Note: the PDK is modified. The flow below ran on ASAP7 with modified .lib files, in which the cells' delays, pin capacitances and power were randomly rescaled. The results are therefore not those of the original ASAP7. The other PDK files (.lef, .gds, wire RC) are unchanged.

<file path="src/rtl/key_irq_ctrl.sv">
// Key-line interrupt controller: synchronises and debounces keys, latches rising edges
// as pending requests, and arbitrates one request at a time to the fetch PC mux.
module key_irq_ctrl #(
  parameter int          NKEYS           = 4,
  parameter int          DEBOUNCE_CYCLES = 16,
  parameter logic [31:0] VECTOR_BASE     = 32'd148,
  parameter logic [31:0] VECTOR_STRIDE   = 32'd16
) (
  input  logic             clk,
  input  logic             reset,
  input  logic [NKEYS-1:0] key_in,
  input  logic [NKEYS-1:0] irq_mask,
  input  logic [31:0]      pc_in,
  input  logic             irq_ack,
  input  logic             irq_ret,
  output logic             irq_req,
  output logic [31:0]      irq_vector,
  output logic [1:0]       irq_id,
  output logic [31:0]      epc,
  output logic             in_service,
  output logic [NKEYS-1:0] pending
);

  localparam int            CW       = $clog2(DEBOUNCE_CYCLES) + 1;
  localparam logic [CW-1:0] CNT_LAST = CW'(DEBOUNCE_CYCLES - 1);

  typedef enum logic [1:0] {IDLE, REQUEST, SERVICE} state_t;

  state_t           state;
  logic [NKEYS-1:0] sync1;
  logic [NKEYS-1:0] key_s;
  logic [NKEYS-1:0] stable;
  logic [NKEYS-1:0] rise;
  logic [NKEYS-1:0] clr;
  logic [CW-1:0]    cnt [NKEYS];
  logic [1:0]       win;

  // rise fires on the same edge that the debounced level flips 0->1
  always_comb begin
    rise = '0;
    clr  = '0;
    for (int i = 0; i < NKEYS; i++) begin
      rise[i] = irq_mask[i] && !stable[i] && key_s[i] && (cnt[i] == CNT_LAST);
      clr[i]  = (state == REQUEST) && irq_ack && (irq_id == 2'(i));
    end
  end

  always_comb begin
    win = 2'd0;
    for (int i = NKEYS - 1; i >= 0; i--) begin
      if (pending[i]) win = 2'(i);
    end
  end

  always_ff @(posedge clk or negedge reset) begin
    if (!reset) begin
      sync1   <= '0;
      key_s   <= '0;
      stable  <= '0;
      pending <= '0;
      for (int i = 0; i < NKEYS; i++) cnt[i] <= '0;
    end else begin
      sync1 <= key_in;
      key_s <= sync1;
      for (int i = 0; i < NKEYS; i++) begin
        if (key_s[i] == stable[i]) begin
          cnt[i] <= '0;
        end else if (cnt[i] == CNT_LAST) begin
          stable[i] <= key_s[i];
          cnt[i]    <= '0;
        end else begin
          cnt[i] <= cnt[i] + CW'(1);
        end
      end
      // a new edge on the bit being acknowledged outranks the clear
      pending <= (pending & ~clr) | rise;
    end
  end

  always_ff @(posedge clk or negedge reset) begin
    if (!reset) begin
      state      <= IDLE;
      irq_req    <= 1'b0;
      irq_id     <= 2'd0;
      irq_vector <= 32'd0;
      epc        <= 32'd0;
      in_service <= 1'b0;
    end else begin
      case (state)
        IDLE: begin
          if (|pending) begin
            state      <= REQUEST;
            irq_req    <= 1'b1;
            irq_id     <= win;
            irq_vector <= VECTOR_BASE + 32'(win) * VECTOR_STRIDE;
          end
        end
        REQUEST: begin
          if (irq_ack) begin
            state      <= SERVICE;
            irq_req    <= 1'b0;
            in_service <= 1'b1;
            epc        <= pc_in;
          end
        end
        SERVICE: begin
          if (irq_ret) begin
            state      <= IDLE;
            in_service <= 1'b0;
          end
        end
        default: begin
          state      <= IDLE;
          irq_req    <= 1'b0;
          in_service <= 1'b0;
        end
      endcase
    end
  end

endmodule

</file>
<file path="config.mk">
export PLATFORM = asap7
export DESIGN_NAME = key_irq_ctrl
export DESIGN_NICKNAME = d
export VERILOG_FILES = /design/src/rtl/key_irq_ctrl.sv
export SDC_FILE = /design/constraint.sdc
export NUM_CORES = 1
export LEC_CHECK = 0
export ABC_CLOCK_PERIOD_IN_PS = 610
export BC_NLDM_LIB_FILES = /design/modified/asap7sc7p5t_AO_RVT_FF_nldm_211120.lib /design/modified/asap7sc7p5t_INVBUF_RVT_FF_nldm_220122.lib /design/modified/asap7sc7p5t_OA_RVT_FF_nldm_211120.lib /design/modified/asap7sc7p5t_SIMPLE_RVT_FF_nldm_211120.lib /design/modified/asap7sc7p5t_SEQ_RVT_FF_nldm_220123.lib
export BUFFER_PORTS_ARGS = -buffer_cell BUFx2_ASAP7_75t_R
export CORE_MARGIN = 3
export CORE_UTILIZATION = 57
export CORNER = BC
export DETAILED_ROUTE_END_ITERATION = 16
export PLACE_DENSITY = 0.95
export SLEW_MARGIN = 20
export SYNTH_ARGS = -nofsm -noshare
export SYNTH_HDL_FRONTEND = slang
export SYNTH_SLANG_ARGS = --single-unit
</file>
<file path="constraint.sdc">
# times in ps, capacitances in fF
create_clock -name clk -period 610 [get_ports clk]
set_input_delay 30.5 -clock clk [delete_from_list [all_inputs] [get_ports clk]]
set_output_delay 30.5 -clock clk [all_outputs]
set_load 10 [all_outputs]
</file>
<file path="asap7_excerpts/config.mk">
# Some lines of asap7/config.mk
# The design's config.mk overrides what is set with ?=.
export DONT_USE_CELLS          = *x1p*_ASAP7* *xp*_ASAP7*
export DONT_USE_CELLS          += SDF* ICG*
export IO_PLACER_H             ?= M4
export IO_PLACER_V             ?= M5
export PLACE_DENSITY ?= 0.60
export MIN_ROUTING_LAYER       ?= M2
export MIN_CLK_ROUTING_LAYER   ?= M4
export MAX_ROUTING_LAYER       ?= M7
</file>
<file path="asap7_excerpts/tech.lef">
# Some lines of asap7/lef/asap7_tech_1x_201209.lef
LAYER M1
  TYPE ROUTING ;
  DIRECTION VERTICAL ;
  PITCH 0.036 ;
  WIDTH 0.018 ;
END M1
LAYER M2
  TYPE ROUTING ;
  DIRECTION HORIZONTAL ;
  WIDTH 0.018 ;
  PITCH 0.045 0.036 ;
END M2
LAYER M3
  TYPE ROUTING ;
  DIRECTION VERTICAL ;
  PITCH 0.036 ;
  WIDTH 0.018 ;
END M3
LAYER M4
  TYPE ROUTING ;
  DIRECTION HORIZONTAL ;
  PITCH 0.048 ;
  WIDTH 0.024 ;
END M4
LAYER M5
  TYPE ROUTING ;
  DIRECTION VERTICAL ;
  PITCH 0.048 ;
  WIDTH 0.024 ;
END M5
LAYER M6
  TYPE ROUTING ;
  DIRECTION HORIZONTAL ;
  PITCH 0.064 ;
  WIDTH 0.032 ;
END M6
LAYER M7
  TYPE ROUTING ;
  DIRECTION VERTICAL ;
  PITCH 0.064 ;
  WIDTH 0.032 ;
  TYPE ROUTING ;
  DIRECTION VERTICAL ;
END M7
# Some lines of asap7/lef/asap7sc7p5t_28_R_1x_220121a.lef
SITE asap7sc7p5t
  CLASS CORE ;
  SIZE 0.054 BY 0.270 ;
END asap7sc7p5t
</file>
<file path="asap7_excerpts/setRC.tcl">
# Some lines of asap7/setRC.tcl
# kohm/um and fF/um, for estimates until the routed wires are extracted.
set_layer_rc -layer M2 -resistance 4.62311E-02 -capacitance 1.84542E-01
set_layer_rc -layer M3 -resistance 3.63251E-02 -capacitance 1.53955E-01
set_layer_rc -layer M4 -resistance 2.03083E-02 -capacitance 1.89434E-01
set_layer_rc -layer M5 -resistance 1.93005E-02 -capacitance 1.71593E-01
set_layer_rc -layer M6 -resistance 1.18619E-02 -capacitance 1.76146E-01
set_layer_rc -layer M7 -resistance 1.25311E-02 -capacitance 1.47030E-01
set_wire_rc -signal -resistance 3.23151E-02 -capacitance 1.73323E-01
set_wire_rc -clock -resistance 5.13971E-02 -capacitance 1.44549E-01
</file>
<file path="asap7_excerpts/modified/cells.lib">
/* Modified .lib (not the original ASAP7 values) */
/* Excerpt of the modified library that the flow read. It holds, for a selection of cell families,
   the type with the most instances after synthesis of run 1. It also covers part of the worst setup
   path after synthesis of run 1. Delay tables are given for some arcs of that path, cut to the rows
   and columns near its slews and loads. Further tables are examples, with their first few index
   points only. All files have the units and conditions of the first. Everything else is left out.
   */
/* /design/modified/asap7sc7p5t_AO_RVT_FF_nldm_211120.lib (modified) */
library (asap7sc7p5t_AO_RVT_FF_nldm_211120) {
  delay_model : table_lookup;
  capacitive_load_unit (1,ff);
  leakage_power_unit : "1pW";
  time_unit : "1ps";
  voltage_unit : "1V";
  input_threshold_pct_fall : 50;
  input_threshold_pct_rise : 50;
  nom_voltage : 0.77;
  output_threshold_pct_fall : 50;
  output_threshold_pct_rise : 50;
  slew_lower_threshold_pct_fall : 10;
  slew_lower_threshold_pct_rise : 10;
  slew_upper_threshold_pct_fall : 90;
  slew_upper_threshold_pct_rise : 90;
  lu_table_template (delay_template_7x7_x1) {
    variable_1 : input_net_transition;
    variable_2 : total_output_net_capacitance;
  }
  cell (AO21x2_ASAP7_75t_R) {
    area : 0.10206;
    leakage_power () {
      value : 109.669;
    }
    pin (Y) {
      direction : output;
      function : "(A1 * A2) + (B)";
    }
    pin (A1) {
      direction : input;
      capacitance : 0.557672;
    }
    pin (A2) {
      direction : input;
      capacitance : 0.572002;
    }
    pin (B) {
      direction : input;
      capacitance : 0.57223;
    }
  }
  cell (AOI21x1_ASAP7_75t_R) {
    area : 0.11664;
    pin (Y) {
      direction : output;
      function : "(!A1 * !B) + (!A2 * !B)";
      timing () {
        related_pin : "A2";
        timing_sense : negative_unate;
        timing_type : combinational;
        cell_rise (delay_template_7x7_x1) {
          index_1 ("10, 20");
          index_2 ("0.36, 0.72");
          values ( \
            "10.1729, 11.4959", \
            "12.3074, 13.8657" \
          );
        }
      }
    }
    pin (A1) {
      direction : input;
      capacitance : 1.11581;
    }
    pin (A2) {
      direction : input;
      capacitance : 0.980793;
    }
    pin (B) {
      direction : input;
      capacitance : 1.11746;
    }
  }
}
/* /design/modified/asap7sc7p5t_INVBUF_RVT_FF_nldm_220122.lib (modified) */
library (asap7sc7p5t_INVBUF_RVT_FF_nldm_211120) {
  lu_table_template (delay_template_7x7_x1) {
    variable_1 : input_net_transition;
    variable_2 : total_output_net_capacitance;
  }
  power_lut_template (power_template_7x7_x1) {
    variable_1 : input_transition_time;
    variable_2 : total_output_net_capacitance;
  }
  cell (BUFx2_ASAP7_75t_R) {
    area : 0.0729;
    leakage_power () {
      value : 57.4059;
    }
    pin (Y) {
      direction : output;
      function : "A";
    }
    pin (A) {
      direction : input;
      capacitance : 0.490486;
    }
  }
  cell (BUFx6f_ASAP7_75t_R) {
    area : 0.1458;
    pin (Y) {
      direction : output;
      function : "A";
      timing () {
        related_pin : "A";
        timing_sense : positive_unate;
        timing_type : combinational;
        cell_rise (delay_template_7x7_x1) {
          index_1 ("20, 40, 80");
          index_2 ("5.76, 11.52");
          values ( \
            "23.1201, 27.0976", \
            "27.9088, 31.986", \
            "34.1765, 38.3898" \
          );
        }
        cell_fall (delay_template_7x7_x1) {
          index_1 ("20, 40, 80");
          index_2 ("5.76, 11.52");
          values ( \
            "24.5952, 28.2812", \
            "30.7224, 34.5794", \
            "39.3493, 43.4973" \
          );
        }
      }
    }
    pin (A) {
      direction : input;
      capacitance : 1.13319;
    }
  }
  cell (INVx1_ASAP7_75t_R) {
    area : 0.04374;
    leakage_power () {
      value : 16.3081;
    }
    pin (Y) {
      direction : output;
      function : "!A";
      internal_power () {
        related_pin : "A";
        rise_power (power_template_7x7_x1) {
          index_1 ("5, 10, 20");
          index_2 ("0.72, 1.44");
          values ( \
            "0.224804, 0.231528", \
            "0.216448, 0.220494", \
            "0.219367, 0.220948" \
          );
        }
      }
    }
    pin (A) {
      direction : input;
      capacitance : 0.587996;
    }
  }
  cell (INVx5_ASAP7_75t_R) {
    area : 0.10206;
    pin (Y) {
      direction : output;
      function : "!A";
      timing () {
        related_pin : "A";
        timing_sense : negative_unate;
        timing_type : combinational;
        cell_fall (delay_template_7x7_x1) {
          index_1 ("10, 20");
          index_2 ("2.88, 5.76");
          values ( \
            "5.45155, 7.31069", \
            "6.79518, 9.29023" \
          );
        }
      }
    }
    pin (A) {
      direction : input;
      capacitance : 2.77644;
    }
  }
}
/* /design/modified/asap7sc7p5t_OA_RVT_FF_nldm_211120.lib (modified) */
library (asap7sc7p5t_OA_RVT_FF_nldm_211120) {
  lu_table_template (delay_template_7x7_x1) {
    variable_1 : input_net_transition;
    variable_2 : total_output_net_capacitance;
  }
  cell (OA21x2_ASAP7_75t_R) {
    area : 0.10206;
    leakage_power () {
      value : 88.7947;
    }
    pin (Y) {
      direction : output;
      function : "(A1 * B) + (A2 * B)";
      timing () {
        related_pin : "A1";
        timing_sense : positive_unate;
        timing_type : combinational;
        cell_rise (delay_template_7x7_x1) {
          index_1 ("5, 10, 20");
          index_2 ("1.44, 2.88, 5.76");
          values ( \
            "21.6187, 25.1166, 31.1082", \
            "23.6388, 27.1375, 33.1244", \
            "27.5118, 30.9745, 36.9492" \
          );
        }
      }
    }
    pin (A1) {
      direction : input;
      capacitance : 0.463768;
    }
    pin (A2) {
      direction : input;
      capacitance : 0.486368;
    }
    pin (B) {
      direction : input;
      capacitance : 0.477241;
    }
  }
}
/* /design/modified/asap7sc7p5t_SIMPLE_RVT_FF_nldm_211120.lib (modified) */
library (asap7sc7p5t_SIMPLE_RVT_FF_nldm_250407) {
  lu_table_template (delay_template_7x7) {
    variable_1 : input_net_transition;
    variable_2 : total_output_net_capacitance;
  }
  power_lut_template (power_template_7x7) {
    variable_1 : input_transition_time;
    variable_2 : total_output_net_capacitance;
  }
  cell (AND4x1_ASAP7_75t_R) {
    area : 0.10206;
    cell_leakage_power : 28.599;
    leakage_power () {
      value : 28.599;
    }
    pin (Y) {
      direction : output;
      function : "(A * B * C * D)";
      timing () {
        related_pin : "A";
        timing_sense : positive_unate;
        timing_type : combinational;
        cell_rise (delay_template_7x7) {
          index_1 ("5, 10");
          index_2 ("0.72, 1.44, 2.88");
          values ( \
            "25.3156, 29.1531, 35.5948", \
            "26.8552, 30.6909, 37.1166" \
          );
        }
      }
      internal_power () {
        related_pin : "D";
        rise_power (power_template_7x7) {
          index_1 ("5, 10");
          index_2 ("0.72, 1.44");
          values ( \
            "0.616424, 0.628101", \
            "0.600581, 0.612034" \
          );
        }
      }
    }
    pin (A) {
      direction : input;
      capacitance : 0.486617;
    }
    pin (B) {
      direction : input;
      capacitance : 0.454256;
    }
    pin (C) {
      direction : input;
      capacitance : 0.452962;
    }
    pin (D) {
      direction : input;
      capacitance : 0.466241;
    }
  }
  cell (NAND2x1_ASAP7_75t_R) {
    area : 0.08748;
    cell_leakage_power : 48.195;
    leakage_power () {
      value : 48.195;
    }
    pin (Y) {
      direction : output;
      function : "(!A) + (!B)";
      timing () {
        related_pin : "A";
        timing_sense : negative_unate;
        timing_type : combinational;
        cell_rise (delay_template_7x7) {
          index_1 ("5, 10");
          index_2 ("0.72, 1.44, 2.88");
          values ( \
            "7.057, 8.87905, 12.4209", \
            "8.54852, 10.3815, 13.9474" \
          );
        }
      }
    }
    pin (A) {
      direction : input;
      capacitance : 1.12214;
    }
    pin (B) {
      direction : input;
      capacitance : 1.12377;
    }
  }
  cell (NOR2x1_ASAP7_75t_R) {
    area : 0.08748;
    cell_leakage_power : 20.1841;
    leakage_power () {
      value : 20.1841;
    }
    pin (Y) {
      direction : output;
      function : "(!A * !B)";
      timing () {
        related_pin : "A";
        timing_sense : negative_unate;
        timing_type : combinational;
        cell_rise (delay_template_7x7) {
          index_1 ("5, 10, 20");
          index_2 ("0.72, 1.44");
          values ( \
            "10.5026, 13.4267", \
            "12.3891, 15.4065", \
            "14.8195, 18.4171" \
          );
        }
      }
    }
    pin (A) {
      direction : input;
      capacitance : 0.904235;
    }
    pin (B) {
      direction : input;
      capacitance : 0.916478;
    }
  }
  cell (OR3x1_ASAP7_75t_R) {
    area : 0.08748;
    cell_leakage_power : 60.4296;
    leakage_power () {
      value : 60.4296;
    }
    pin (Y) {
      direction : output;
      function : "(A) + (B) + (C)";
    }
    pin (A) {
      direction : input;
      capacitance : 0.607936;
    }
    pin (B) {
      direction : input;
      capacitance : 0.570264;
    }
    pin (C) {
      direction : input;
      capacitance : 0.601029;
    }
  }
  cell (OR3x2_ASAP7_75t_R) {
    area : 0.10206;
    pin (Y) {
      direction : output;
      function : "(A) + (B) + (C)";
      timing () {
        related_pin : "C";
        timing_sense : positive_unate;
        timing_type : combinational;
        cell_fall (delay_template_7x7) {
          index_1 ("5, 10, 20");
          index_2 ("1.44, 2.88, 5.76");
          values ( \
            "40.0622, 44.8573, 52.591", \
            "41.5309, 46.3172, 54.049", \
            "44.3177, 49.0977, 56.8409" \
          );
        }
      }
    }
    pin (A) {
      direction : input;
      capacitance : 0.608751;
    }
    pin (B) {
      direction : input;
      capacitance : 0.570215;
    }
    pin (C) {
      direction : input;
      capacitance : 0.598369;
    }
  }
  cell (TIEHIx1_ASAP7_75t_R) {
    area : 0.04374;
    cell_leakage_power : 0.441071;
    leakage_power () {
      value : 0.441071;
    }
    pin (H) {
      direction : output;
      function : "1";
    }
  }
  cell (XOR2x2_ASAP7_75t_R) {
    area : 0.16038;
    cell_leakage_power : 74.1284;
    leakage_power () {
      value : 74.1284;
    }
    pin (Y) {
      direction : output;
      function : "(A * !B) + (!A * B)";
      timing () {
        related_pin : "A";
        timing_sense : non_unate;
        timing_type : combinational;
        cell_rise (delay_template_7x7) {
          index_1 ("5, 10");
          index_2 ("1.44, 2.88");
          values ( \
            "23.9403, 26.6197", \
            "25.461, 28.1447" \
          );
        }
      }
    }
    pin (A) {
      direction : input;
      capacitance : 0.866369;
    }
    pin (B) {
      direction : input;
      capacitance : 0.941114;
    }
  }
}
/* /design/modified/asap7sc7p5t_SEQ_RVT_FF_nldm_220123.lib (modified) */
library (asap7sc7p5t_SEQ_RVT_FF_nldm_220123) {
  lu_table_template (delay_template_7x7) {
    variable_1 : input_net_transition;
    variable_2 : total_output_net_capacitance;
  }
  power_lut_template (passive_power_template_7x1) {
    variable_1 : input_transition_time;
  }
  cell (DFFASRHQNx1_ASAP7_75t_R) {
    area : 0.37908;
    leakage_power () {
      value : 167.79;
    }
    pin (QN) {
      direction : output;
      function : "IQN";
      timing () {
        related_pin : "CLK";
        timing_sense : non_unate;
        timing_type : rising_edge;
        cell_rise (delay_template_7x7) {
          index_1 ("5, 10, 20");
          index_2 ("0.72, 1.44");
          values ( \
            "50.6131, 55.4518", \
            "52.6888, 57.5414", \
            "56.3985, 61.2516" \
          );
        }
      }
    }
    pin (CLK) {
      direction : input;
      capacitance : 0.452837;
      internal_power () {
        when : "(!D * !RESETN * !SETN * !QN)";
        rise_power (passive_power_template_7x1) {
          index_1 ("5, 10");
          values ( \
            "0.364605, 0.359329" \
          );
        }
      }
    }
    pin (D) {
      direction : input;
      capacitance : 0.561086;
    }
    pin (RESETN) {
      direction : input;
      capacitance : 0.722618;
    }
    pin (SETN) {
      direction : input;
      capacitance : 1.04801;
    }
    ff (IQN,IQNN) {
      clear : "!SETN";
      clocked_on : "CLK";
      next_state : "!D";
      preset : "!RESETN";
    }
  }
}
</file>
Results with the modified .lib:
# Word level (Yosys, flattened, before mapping)
# Index checks and enable logic that the tools add are counted.
# word_totals
elab_cells	102
output_inout_bits	72
input_bits	44
register_bits	106
# op_classes
n_reduce_logical	33
n_bitwise	9
eq_ne	16
mux	22
add_sub_neg	5
# ops
cell	count
two-way mux 5 bit	8
adder 5 x 1 -> 5 bit, second input constant	4
== test 5 x 4 -> 1 bit, second input constant	4
logical AND 1 bit	17
two-way mux 2 bit	7
AND reduction 2 bit	6
adder 8 x 6 -> 9 bit, first input constant	1
AND reduction 3 bit	3
== test 2 bit, second input constant	3
!= test 2 bit, second input constant	3
inverter 1 bit	6
case mux 1 bit (3 select lines)	2
case mux 2 bit (3 select lines)	1
AND 4 bit	1
== test 1 bit	4
== test 2 x 1 -> 1 bit, second input constant	2
logical NOT 1 bit	4
logical NOT 2 bit	2
two-way mux 1 bit	4
inverter 4 bit	1
bitwise OR 4 bit	1
OR reduction 4 bit	1

# Logic depth before layout (Yosys ltp)
# Gate-level depths: netlist of run 1.
# logic_depth
depth_word	6
depth_mapped	5
depth_no_buf	3

# Worst setup path after synthesis of run 1
# OpenSTA, ideal clock, no wires.
# synth_timing
path_kind	register to register
start	register state[1]
end	register epc[0]
path_buffers	2
setup_ps	21.1
t_arrival_ps	178.9
path_slack_ps	410.0
stages_incl_launch_ff	6
period_less_slack_ps	200.0
cell_sequence	DFFASRHQNx1 BUFx6f INVx5 OR3x2 BUFx6f AOI21x1
# synth_between
elab_chain_len	2
# synth_rtl
element	line	source
from (decl)	29	state_t state;
from (signal assigned)	82	state <= IDLE;
from (signal assigned)	92	state <= REQUEST;
from (signal assigned)	100	state <= SERVICE;
== test 2 x 1 -> 1 bit	89	case (state)
AND reduction 2 bit (no line)	--	
to (signal assigned)	103	epc <= pc_in;
to (decl)	19	output logic [31:0] epc,
# Every way passes these cells.
# A chain may end at the register's enable or synchronous reset.

# Worst setup path in the final report of run 1
# layout_timing
start	register state[1]
end	register epc[11]
# The elaborated chain is that of the path after synthesis.

# Cells and area after synthesis of run 1, for the excerpt's cell types
# synth_cell_usage
cell	count	total_area_um2
DFFASRHQNx1	78	29.568
INVx1	62	2.712
BUFx2	37	2.697
AND4x1	33	3.368
AO21x2	25	2.552
OA21x2	9	0.919
XOR2x2	8	1.283
AOI21x1	8	0.933
NAND2x1	8	0.700
OR3x1	8	0.700
BUFx6f	4	0.583
NOR2x1	4	0.350
INVx5	1	0.102
OR3x2	1	0.102
TIEHIx1	1	0.044
types not in the excerpt (11)	57	5.584
all cells	344	52.196

# Cell delays on the worst setup path before layout of run 1
# OpenSTA, ideal clock, no wires.
# synth_path_start
path_kind	register to register
launch_clk_at_ps	0.0
# synth_path_arcs
cell	pins	edge_in_out	in_slew_ps	output_load_fF	cell_delay_ps	out_arrival_ps
DFFASRHQNx1	CLK -> QN	rise -> rise	0.0	1.13	51.3	51.3
BUFx6f	A -> Y	rise -> rise	22.3	7.22	24.7	76.0
INVx5	A -> Y	rise -> fall	14.9	4.25	7.1	83.1
OR3x2	C -> Y	fall -> fall	8.4	5.67	53.3	136.5
BUFx6f	A -> Y	fall -> fall	34.2	7.92	30.4	166.8
AOI21x1	A2 -> Y	fall -> rise	15.0	0.56	12.0	178.9
# synth_path_end
t_arrival_ps	178.9
required_time_ps	588.9
path_slack_ps	410.0

Results with the modified .lib:
==> metrics.yaml, run 1 <==
grt_pass1_vias: 3708
clock_skew_ps: 5.361
hold_path.class: "primary input to async pin"
drc_errors: 0
power_density_nw_per_um2: 5781
cts.sinks: 78
p_leak_nw: 21.93
worst_pin_slew_ps: 227.7
dieArea_sq_um: 242.4
dieHeight_um: 15.57
start_kind: "flop"
vias: 3923
synthCells: 344
synth_area_sq_um: 52.20
htreeDepth: 3
required_ps: 672
slowest_stage: "DFFASRHQNx1"
synth_area_leaders: "DFFASRHQNx1, AND4x1, INVx1"
r2r-end: "epc[11]"
io_pins: 116
hold_violations: 1
cp_top_family: "flip-flops"
drive_above_1_share_pct: 38.19
postCtsSetupBuffers: 0
nets: 602
hpwl_um: 990.5
cts_buffers: 9
cts_tree: "built"
fill_cells: 356
slowest_delay_ps: 154
path_cells: "INVx5, OR3x2, AO21x2"
grt_pass1_wl_um: 2049
reg2reg_from: "state[1]"
cts_resized: 0
yosysWarnings: 1
setup_tns_ps: 0
wl_um: 1355
ys_ff_latch: 78
synth_top_area_share_pct: 56.65
rsz0062_at_grt: "false"
drt-initial-drc-count: 82
peakVddDrop_mv: 2.006
ys_seq_area_share_pct: 56.65
violations: "negative hold slack"
finalSetupViolCount: 0
whs_ps: -0.6200
worst-path-buf-inv: 1
syn_to_final_growth_pct: 28.58
grt_use_total_pct: 6.633
wl_per_cell_um: 2.147
root_buffer: "BUFx2"
grt_start_max_net_pins: 79
diodes: 0
period_minus_slack_ps: 334.5
crit_fanout: 36
r2r_slack_ps: 275
viasPerCell: 6.217
endpoint_kind: "flop"
fmax_ghz: 2.989
clock_latency_ps: 64
final_util_pct: 76.92
drt-pass1-iter-count: 4
design.core.area_sq_um: 87.25
initial_core_util_pct: 59.83
slew_viol_final: 0
io_buffers: 88
synth_top_cell_by_area: "DFFASRHQNx1"
maxCapViolCount: 0
gp_congestion: 0.5099
criticalPathCategory: "flop to flop"
clk_pin_slew_worst_paths_ps: 38
worstRegToRegCells: 3
placementRows: 34
syn_avg_cell_area_sq_um: 0.1517
overflow: 0
cts_max_path_buffers: 2
die_x_um: 15.57
max_slew_margin_pct: 28.84
critPathArrivalTime_ps: 397
antenna_left: 0
outcome: "complete, but fails checks"
synth_cell_type_count: 26
timing.final.crit_share_pct: 54.84
placed cells by master, fill, tap and decap left out, drive strengths merged, types with 13 or more instances in the layout:
master       n
TIELO       27
BUF        152
AND2        13
AND4        33
DFFASRHQN   78
TIEHI       78
AND3        14
AO21        31
INV         69
metal layers:
| metal | track usage, % | share of wire, % | vias to the layer above | wire [um] |
|---|---|---|---|---|
| M3 | 13.12 | 48 | 347 | 649 |
| M1 | - | - | 1431 | - |
| M5 | 2.556 | 6.0 | 0 | 81 |
| M6 | 0 | 0 | 0 | 0 |
| M4 | 3.062 | 14 | 68 | 186 |
| M7 | 0 | 0 | - | 0 |
| M2 | 13.64 | 32 | 2077 | 437 |
stage by stage:
stage / setup slack (ps) / hold WS (ps) / area, sq um / cells / power (W)
detailed placement: 289.5 / 32.11 / 61.82 / 562 / 0.0002443
floorplan: 410.0 / 7.342 / 56.70 / 447 / 0.0002247
global placement: 295.5 / 32.05 / 61.82 / 562 / 0.0002431
global route: 270.0 / 1.599 / 67.11 / 631 / 0.0003983
finish: 275.5 / -0.6200 / 67.11 / 631 / 0.0003880
CTS: 285.6 / 4.662 / 67.11 / 631 / 0.0003875
final cells by class:
type,count,area (sq um),area share [%]
clock buffers,10,0.8894,1.325
tie cells,105,4.593,6.843
multi-input cells,159,16.36,24.38
flip-flops and latches,78,29.57,44.06
repair buffers,142,10.37,15.45
inverters,63,2.814,4.193
well taps,68,1.983,2.955
clock inverters,6,0.5395,0.8038
registers in the layout (all words and copies together), names as in the netlist:
register and count:
pending 4, in_service 1, stable 4, cnt 20
state 2, epc 32, irq_vector 4, key_s 4
irq_id 2, irq_req 1, sync1 4
worst reg2reg max path, delay by kind of cell (launching register included):
kind / cells / stage delay, ps
compound gates: 1 / 54
buf+inv: 1 / 24
flops: 1 / 154
simple gates: 1 / 102
synthesized netlist by cell type:
library cell   n
NAND2x1        8
AO22x1         1
XOR2x2         8
TIELOx1        1
OR3x2          1
AO32x1         4
BUFx6f         4
AND2x2        13
BUFx3          1
INVx5          1
OR3x1          8
INVx1         62
AO21x1         6
TIEHIx1        1
OAI21x1        8
NOR2x1         4
OR5x1          4
AND3x1        14
OA21x2         9
AOI21x1        8
NOR3x1         1
DFFASRHQNx1   78
AO21x2        25
AND4x1        33
OR4x1          4
BUFx2         37
power by group:
group	switching [W]	internal [W]	total (W)
sequential	0.00000604	0.000145	0.000151
combinational	0.0000547	0.0000473	0.000102
clock	0.0000666	0.0000681	0.000135
total	0.000127	0.000261	0.000388
kinds of logic (layout without fill, tap and decap cells):
group | Yosys count | in the layout | share of synthesized area [%]
buffers and inverters | 105 | 221 | 11.84
AND/OR/NAND/NOR | 90 | 90 | 16.51
flip-flops | 78 | 78 | 56.65
AO/OA/AOI/OAI | 61 | 61 | 12.37
XOR/XNOR | 8 | 8 | 2.458
other | 2 | 105 | 0.1676
worst max path at each step:
stage	end	slack, ps	startpoint	cells after the start
global placement	epc[11]	296	state[1]	3
detailed placement	epc[14]	290	state[1]	3
CTS	epc[3]	286	state[1]	3
global route	epc[3]	270	state[1]	3
finish	epc[11]	275	state[1]	3
floorplan	epc[0]	410	state[1]	5
timing repair:
| item | in CTS | in global routing |
|---|---|---|
| endpoints found under the hold margin | 42 | 0 |
| setup endpoints to repair | 0 | 0 |
| hold buffers | 53 | 0 |
Power figures use the tool's default switching activity.
==> run 2: changes to the inputs <==
--- a/config.mk
+++ b/config.mk
@@ -5,14 +5,14 @@
 export SDC_FILE = /design/constraint.sdc
 export NUM_CORES = 1
 export LEC_CHECK = 0
-export ABC_CLOCK_PERIOD_IN_PS = 610
+export ABC_CLOCK_PERIOD_IN_PS = 315
 export BC_NLDM_LIB_FILES = /design/modified/asap7sc7p5t_AO_RVT_FF_nldm_211120.lib /design/modified/asap7sc7p5t_INVBUF_RVT_FF_nldm_220122.lib /design/modified/asap7sc7p5t_OA_RVT_FF_nldm_211120.lib /design/modified/asap7sc7p5t_SIMPLE_RVT_FF_nldm_211120.lib /design/modified/asap7sc7p5t_SEQ_RVT_FF_nldm_220123.lib
 export BUFFER_PORTS_ARGS = -buffer_cell BUFx2_ASAP7_75t_R
 export CORE_MARGIN = 3
-export CORE_UTILIZATION = 57
+export CORE_UTILIZATION = 53
 export CORNER = BC
 export DETAILED_ROUTE_END_ITERATION = 16
-export PLACE_DENSITY = 0.95
+export PLACE_DENSITY = 0.92
 export SLEW_MARGIN = 20
 export SYNTH_ARGS = -nofsm -noshare
 export SYNTH_HDL_FRONTEND = slang
==> constraint.sdc (replaced) <==
# times in ps, capacitances in fF
create_clock -name clk -period 315 [get_ports clk]
set_input_delay 15.75 -clock clk [delete_from_list [all_inputs] [get_ports clk]]
set_output_delay 15.75 -clock clk [all_outputs]
set_load 10 [all_outputs]
Results with the modified .lib:
==> run 2 against run 1 <==
  * The flow now finishes without violations
  * Final area increased by 4.8%
  * Sequential share of layout area down 2.0 points
  * Setup slack lost 220 ps
  * Clock power is 67% higher
  * Clock-buffer cell count decreased by 1
  * Largest cell class unchanged
==> metrics.yaml, run 2 (synthesis gave the netlist of run 1 again) <==
outcome: "complete, no violations"
hold_path.class: "primary input to flop"
seq_power_share_pct: 39.8  # +0.8 points
root_buffer: "BUFx2"
m3_length_um: 679  # +4.6%
cts_max_path_buffers: 2  # unchanged
period_minus_slack_ps: 260.9  # -73.58 ps
io_pins: 116  # unchanged
nets: 647  # +7.5%
drc_errors: 0  # unchanged
p_sw_w: 0.0002504  # +97%
fmax_ghz: 3.832  # +28%
rsz0062_at_grt: "false"
clk_pin_slew_worst_paths_ps: 37  # about the same
peakVddDrop_mv: 3.173  # +58%
cts_hold_buf: 94  # +77%
worst_pin_slew_ps: 145.8  # -81.91 ps
viasPerCell: 6.136  # -1.3%
top_regs: "epc: 32 flops, cnt: 20 flops"
htreeDepth: 3  # unchanged
cts_tree: "built"
holdPathEnd: "epc[28]"
fill_cells: 414  # +16%
clkPwrFrac_pct: 30.7  # -4.0 points
post-place-ws_ps: 62.65  # -226.9 ps
fin_ws_ps: 54.07  # -221.4 ps
cts_resized: 0  # unchanged
comb_power_share_pct: 29.5  # +3.2 points
clock_skew_ps: 5.650  # +0.2888 ps
drt-pass1-iter-count: 4  # unchanged
design.core.area_sq_um: 93.38  # +7.0%
p_leak_nw: 23.27  # +6.1%
worst-path-buf-inv: 1  # unchanged
mostFrequentLayoutCells: "BUFx2, DFFASRHQNx1, TIEHIx1"
io_buffers: 88  # unchanged
slowest_delay_ps: 98  # -56 ps
timing.final.crit_share_pct: 82.83  # +28 points
top_register: "epc"
dr_wl_m4_um: 241  # +30%
start_kind: "flop"
grt_start_max_net_pins: 79  # unchanged
vias: 4160  # +6.0%
wl_m2_um: 406  # -7.1%
cts_buffers: 9  # unchanged
dieHeight_um: 15.92  # +2.3%
endpoint_kind: "flop"
top_layer: "M5"
power_density_nw_per_um2: 10430  # +80%
wl_um: 1404  # +3.6%
required_ps: 377  # -295 ps
crit_fanout: 34  # -5.6%
internal_power_w: 0.0004837  # +86%
r2r-end: "epc[12]"
postCtsSetupBuffers: 0  # unchanged
dieArea_sq_um: 253.5  # +4.6%
slew_viol_final: 0  # unchanged
diodes: 0  # unchanged
syn_to_final_growth_pct: 34.81
reg2reg_from: "state[1]"
whs_ps: 2.644  # +3.264 ps
worstRegToRegCells: 3  # unchanged
antenna_left: 0  # unchanged
critPathArrivalTime_ps: 323  # -73 ps
hpwl_um: 995.7  # +0.52%
setup_tns_ps: 0  # unchanged
hold_path_startpoint: "pc_in[28]"
gp_congestion: 0.5263  # +3.2%
maxCapViolCount: 0  # unchanged
criticalPathCategory: "flop to flop"
final_common_cell: "BUFx2"
finalSetupViolCount: 0  # unchanged
wl_per_cell_um: 2.071  # -3.6%
drive_above_1_share_pct: 42.76  # +4.6 points
sw_frac_of_total_pct: 34.11  # +1.3 points
critical_path_cell_count: 3  # unchanged
overflow: 0  # unchanged
grt_use_total_pct: 6.509  # -0.12 points
largest_reg_flops: 32  # unchanged
power.total_w: 0.0007341  # +89%
r2r_slack_ps: 54  # -221 ps
die_x_um: 15.92  # +2.3%
path_cells: "INVx5, OR3x2, AO21x2"
grt_pass1_wl_um: 2077  # +1.4%
final_util_pct: 75.35  # -1.6 points
initial_core_util_pct: 55.89  # -3.9 points
clock_latency_ps: 64  # about the same
grt_pass1_vias: 3936  # +6.1%
drt-initial-drc-count: 128  # +56%
holdPathStages: 5
max_slew_margin_pct: 54.44  # +26 points
cts.sinks: 78  # unchanged
slowest_stage: "OR3x2"
placementRows: 35  # +2.9%
cp_top_family: "simple AND/OR/NAND/NOR gates"
hold_violations: 0  # -1
run 2: changes by cell type in the layout (fill, tap and decap cells not counted):
cell / before / now
BUFx12: 1 / 0
BUFx2: 150 / 193
BUFx3: 1 / 2
BUFx6f: 0 / 1
INVx3: 1 / 4
INVx4: 3 / 0
INVx5: 3 / 4
run 2: how the worst max path moves through the flow:
stage | slack [ps] | start | endpoint
floorplan | 115 | state[1] | epc[0]
global placement | 65 | state[1] | epc[11]
detailed placement | 63 | state[1] | epc[29]
CTS | 57 | state[1] | epc[20]
global route | 49 | state[1] | epc[30]
finish | 54 | state[1] | epc[12]
run 2: tightest hold or removal path, cell delays in order:
cell	delay (ps)
BUFx2	14
BUFx2	17
INVx1	5
AND4x1	28
AOI21x1	8
run 2: power groups by stage:
stage	clock network [W]	logic (W)	registers, W
after floorplan	0	0.000136	0.000299
after global placement	0	0.000172	0.000300
after detailed placement	0	0.000174	0.000300
after CTS	0.000225	0.000213	0.000292
after global routing	0.000239	0.000223	0.000294
final	0.000225	0.000217	0.000292
run 2: routing by layer:
layer / vias to the layer above / global-route usage, %
M5: 0 / 2.050
M2: 2186 / 12.41
M6: 0 / 0
M4: 67 / 3.567
M1: 1521 / -
M3: 386 / 13.68
M7: - / 0
run 2: cell type report:
cell class / count / area (sq um) / area share (%)
flip-flops and latches: 78 / 29.57 / 42.02
multi-input cells: 159 / 16.36 / 23.25
repair buffers: 187 / 13.73 / 19.52
tie cells: 105 / 4.593 / 6.527
inverters: 63 / 2.814 / 3.999
well taps: 70 / 2.041 / 2.901
clock buffers: 9 / 0.6561 / 0.9324
clock inverters: 7 / 0.5978 / 0.8496
run 2: stage by stage:
step | cells | area (sq um)
floorplan | 447 | 56.70
global placement | 566 | 62.11
detailed placement | 566 | 62.11
CTS | 676 | 70.22
global route | 678 | 70.36
finish | 678 | 70.36
==> run 3: changes to the inputs <==
--- a/config.mk
+++ b/config.mk
@@ -5,14 +5,15 @@
 export SDC_FILE = /design/constraint.sdc
 export NUM_CORES = 1
 export LEC_CHECK = 0
-export ABC_CLOCK_PERIOD_IN_PS = 315
+export ABC_AREA = 1
+export ABC_CLOCK_PERIOD_IN_PS = 270
 export BC_NLDM_LIB_FILES = /design/modified/asap7sc7p5t_AO_RVT_FF_nldm_211120.lib /design/modified/asap7sc7p5t_INVBUF_RVT_FF_nldm_220122.lib /design/modified/asap7sc7p5t_OA_RVT_FF_nldm_211120.lib /design/modified/asap7sc7p5t_SIMPLE_RVT_FF_nldm_211120.lib /design/modified/asap7sc7p5t_SEQ_RVT_FF_nldm_220123.lib
 export BUFFER_PORTS_ARGS = -buffer_cell BUFx2_ASAP7_75t_R
 export CORE_MARGIN = 3
-export CORE_UTILIZATION = 53
+export CORE_UTILIZATION = 54
 export CORNER = BC
 export DETAILED_ROUTE_END_ITERATION = 16
-export PLACE_DENSITY = 0.92
+export PLACE_DENSITY = 0.93
 export SLEW_MARGIN = 20
 export SYNTH_ARGS = -nofsm -noshare
 export SYNTH_HDL_FRONTEND = slang
==> constraint.sdc (replaced) <==
# times in ps, capacitances in fF
create_clock -name clk -period 270 [get_ports clk]
set_input_delay 13.5 -clock clk [delete_from_list [all_inputs] [get_ports clk]]
set_output_delay 13.5 -clock clk [all_outputs]
set_load 10 [all_outputs]
Results with the modified .lib:
==> run 3 against run 2 <==
  * Combinational power increased by 63%
  * Sequential cell count unchanged
  * Sequential share of layout area decreased by 3.7 points
  * Final cell count increased by 15%
  * First-iteration DRC count decreased by 47%
  * Die area increased by 2.6%
  * Setup slack got worse by 46 ps
  * Power increased by 50%
  * Wire length increased by 2.2%
  * Via count increased by 3.2%
  * Clock power increased by 53%
  * Global-route usage increased by 0.13 points
  * Critical path type unchanged
==> metrics.yaml, run 3 <==
finalSetupViolCount: 0  # unchanged
drc_errors: 0  # unchanged
fmax_ghz: 3.820  # -0.33%
drt-initial-drc-count: 68  # -47%
syn_to_final_growth_pct: 39.42
ys_seq_area_share_pct: 53.37  # -3.3 points
io_buffers: 88  # unchanged
timing.final.crit_share_pct: 96.96  # +14 points
root_buffer: "BUFx2"
clock_latency_ps: 62  # -2 ps
synth_area_leaders: "DFFASRHQNx1, NAND2x1, INVx1"
top_regs: "epc: 32 flops, cnt: 20 flops"
fill_cells: 416  # +0.48%
yosys-top-cells-count: "INVx1, NAND2x1, DFFASRHQNx1"
critPathArrivalTime_ps: 308  # -15 ps
synthSimpleGateAreaFrac_pct: 21.58  # +5.1 points
synth-compound-area-share_pct: 10.24  # -2.1 points
grt_pass1_wl_um: 2212  # +6.5%
drive_above_1_share_pct: 40.31  # -2.5 points
rsz0062_at_grt: "false"
viasPerCell: 5.513  # -10%
synth_cell_type_count: 23  # -12%
slowest_delay_ps: 77  # -21 ps
cp_top_family: "buffers and inverters"
final_util_pct: 78.70  # +3.4 points
clock_skew_ps: 4.659  # -0.9904 ps
drt-pass1-iter-count: 4  # unchanged
design.core.area_sq_um: 98.15  # +5.1%
dieHeight_um: 16.13  # +1.3%
grt_pass1_vias: 4338  # +10%
syn_avg_cell_area_sq_um: 0.1392  # -8.3%
wl_um: 1435  # +2.2%
hold_violations: 0  # unchanged
worst-path-buf-inv: 4  # +3
largest_reg_flops: 32  # unchanged
crit_top_cell: "INVx2"
mostFrequentLayoutCells: "BUFx2, INVx1, NAND2x1"
slowest_stage: "DFFASRHQNx1"
busiest_layer: "M3"
dieArea_sq_um: 260.1  # +2.6%
synth_xor_area_share_pct: 1.158  # -1.3 points
path_cells: "INVx2, NAND2x1, INVx2, NAND2x2, BUFx6f, OA21x2, BUFx2"
max_slew_margin_pct: 69.07  # +15 points
top_register: "epc"
outcome: "complete, no violations"
peakVddDrop_mv: 6.028  # +90%
wl_m2_um: 403  # -0.74%
synth_comb_area_leader: "simple AND/OR/NAND/NOR gates"
worst_pin_slew_ps: 98.98  # -46.82 ps
endpoint_kind: "flop"
vias: 4295  # +3.2%
synth_top_flop_cell: "DFFASRHQNx1"
hold_path.class: "primary input to flop"
grt_use_total_pct: 6.644  # +0.13 points
required_ps: 316  # -61 ps
yosysWarnings: 1  # unchanged
wl_per_cell_um: 1.842  # -11%
grt_start_max_net_pins: 35  # -56%
dr_wl_m4_um: 156  # -35%
hpwl_um: 1001  # +0.53%
start_kind: "flop"
die_x_um: 16.13  # +1.3%
synthCells: 398  # +16%
synth_top_area_share_pct: 53.37  # -3.3 points
final_common_cell: "BUFx2"
power_density_nw_per_um2: 14270  # +37%
antenna_left: 0  # unchanged
period_minus_slack_ps: 261.8  # +0.8684 ps
nets: 746  # +15%
power.total_w: 0.001103  # +50%
ys_ff_latch: 78  # unchanged
synthAdderAreaFrac_pct: 0  # unchanged
grt_util_m4_pct: 2.842  # -0.72 points
cts_tree: "built"
cts_resized: 0  # unchanged
maxCapViolCount: 0  # unchanged
m3_usage_pct: 14.48  # +0.80 points
placementRows: 36  # +2.9%
crit_fanout: 31  # -8.8%
grt_util_m2_pct: 10.99  # -1.4 points
setup_tns_ps: 0  # unchanged
cts_buffers: 9  # unchanged
m3_length_um: 737  # +8.5%
diodes: 0  # unchanged
htreeDepth: 3  # unchanged
gp_congestion: 0.5464  # +3.8%
synth_area_sq_um: 55.40  # +6.1%
synth_top_cell_by_area: "DFFASRHQNx1"
cts_max_path_buffers: 2  # unchanged
whs_ps: 10.36  # +7.718 ps
slew_viol_final: 0  # unchanged
criticalPathCategory: "flop to flop"
cts.sinks: 78  # unchanged
p_leak_nw: 26.62  # +14%
synth.most_common_cell: "INVx1"
synth_async_sr_flop_share_pct: 100.0  # unchanged
overflow: 0  # unchanged
clk_pin_slew_worst_paths_ps: 35  # -2 ps
initial_core_util_pct: 56.45  # +0.55 points
io_pins: 116  # unchanged
run 3: per-layer routing:
metal  vias up  part of all wire (%)
M7           -                     0
M6           0                     0
M5           0                   9.7
M4          91                    11
M3         285                    51
M2        2279                    28
M1        1640                     -
run 3: report_power, final:
part | switching (W) | leakage [nW] | internal [W]
Clock | 0.000146 | 0.711 | 0.000198
Combinational | 0.000176 | 18.1 | 0.000178
Sequential | 0.0000230 | 7.80 | 0.000382
Total | 0.000345 | 26.6 | 0.000758
run 3: kinds of logic (layout without fill, tap and decap cells):
kind of cell    count (synthesis)  after routing
buf+inv                       138            344
simple gates                  122            122
flops                          78             78
compound gates                 54             54
xor+xnor                        4              4
other cells                     2            105
run 3: path summary, 6_finish.rpt:
kind | to | slack, ps | depth (start not counted) | startpoint
setup / recovery | epc[9] | 8 | 7 | state[0]
hold / removal | sync1[1] | 10 | 5 | key_in[1]
setup reg to reg | epc[9] | 8 | 7 | state[0]
hold reg to reg | key_s[1] | 41 | 1 | sync1[1]
max in group asynchronous | epc[15] | 215 | 5 | reset
min in group asynchronous | epc[13] | 12 | 5 | reset
run 3: area by class of cell:
cell class	count	area, sq um	share of cell area [%]
clock buffers	12	1.196	1.548
clock inverters	4	0.3353	0.4341
inverters	102	4.520	5.851
multi-input cells	180	18.27	23.65
flip-flops and latches	78	29.57	38.28
well taps	72	2.100	2.718
tie cells	105	4.593	5.946
repair buffers	226	16.66	21.57
run 3: stage by stage:
stage | setup WS (ps) | instance area [sq um] | cells
floorplan | 81.02 | 59.91 | 501
global placement | 45.38 | 66.02 | 630
detailed placement | 41.20 | 66.02 | 630
CTS | 18.77 | 77.10 | 777
global route | 2.191 | 77.24 | 779
finish | 8.201 | 77.24 | 779
run 3: repair_timing:
item	CTS	global route
setup buffers	0	0
hold buffers	131	2
endpoints found under the hold margin	68	1
run 3: worst min-delay path, delay by kind of cell:
| family | cells | cell delay [ps] |
|---|---|---|
| buffers and inverters | 5 | 81 |
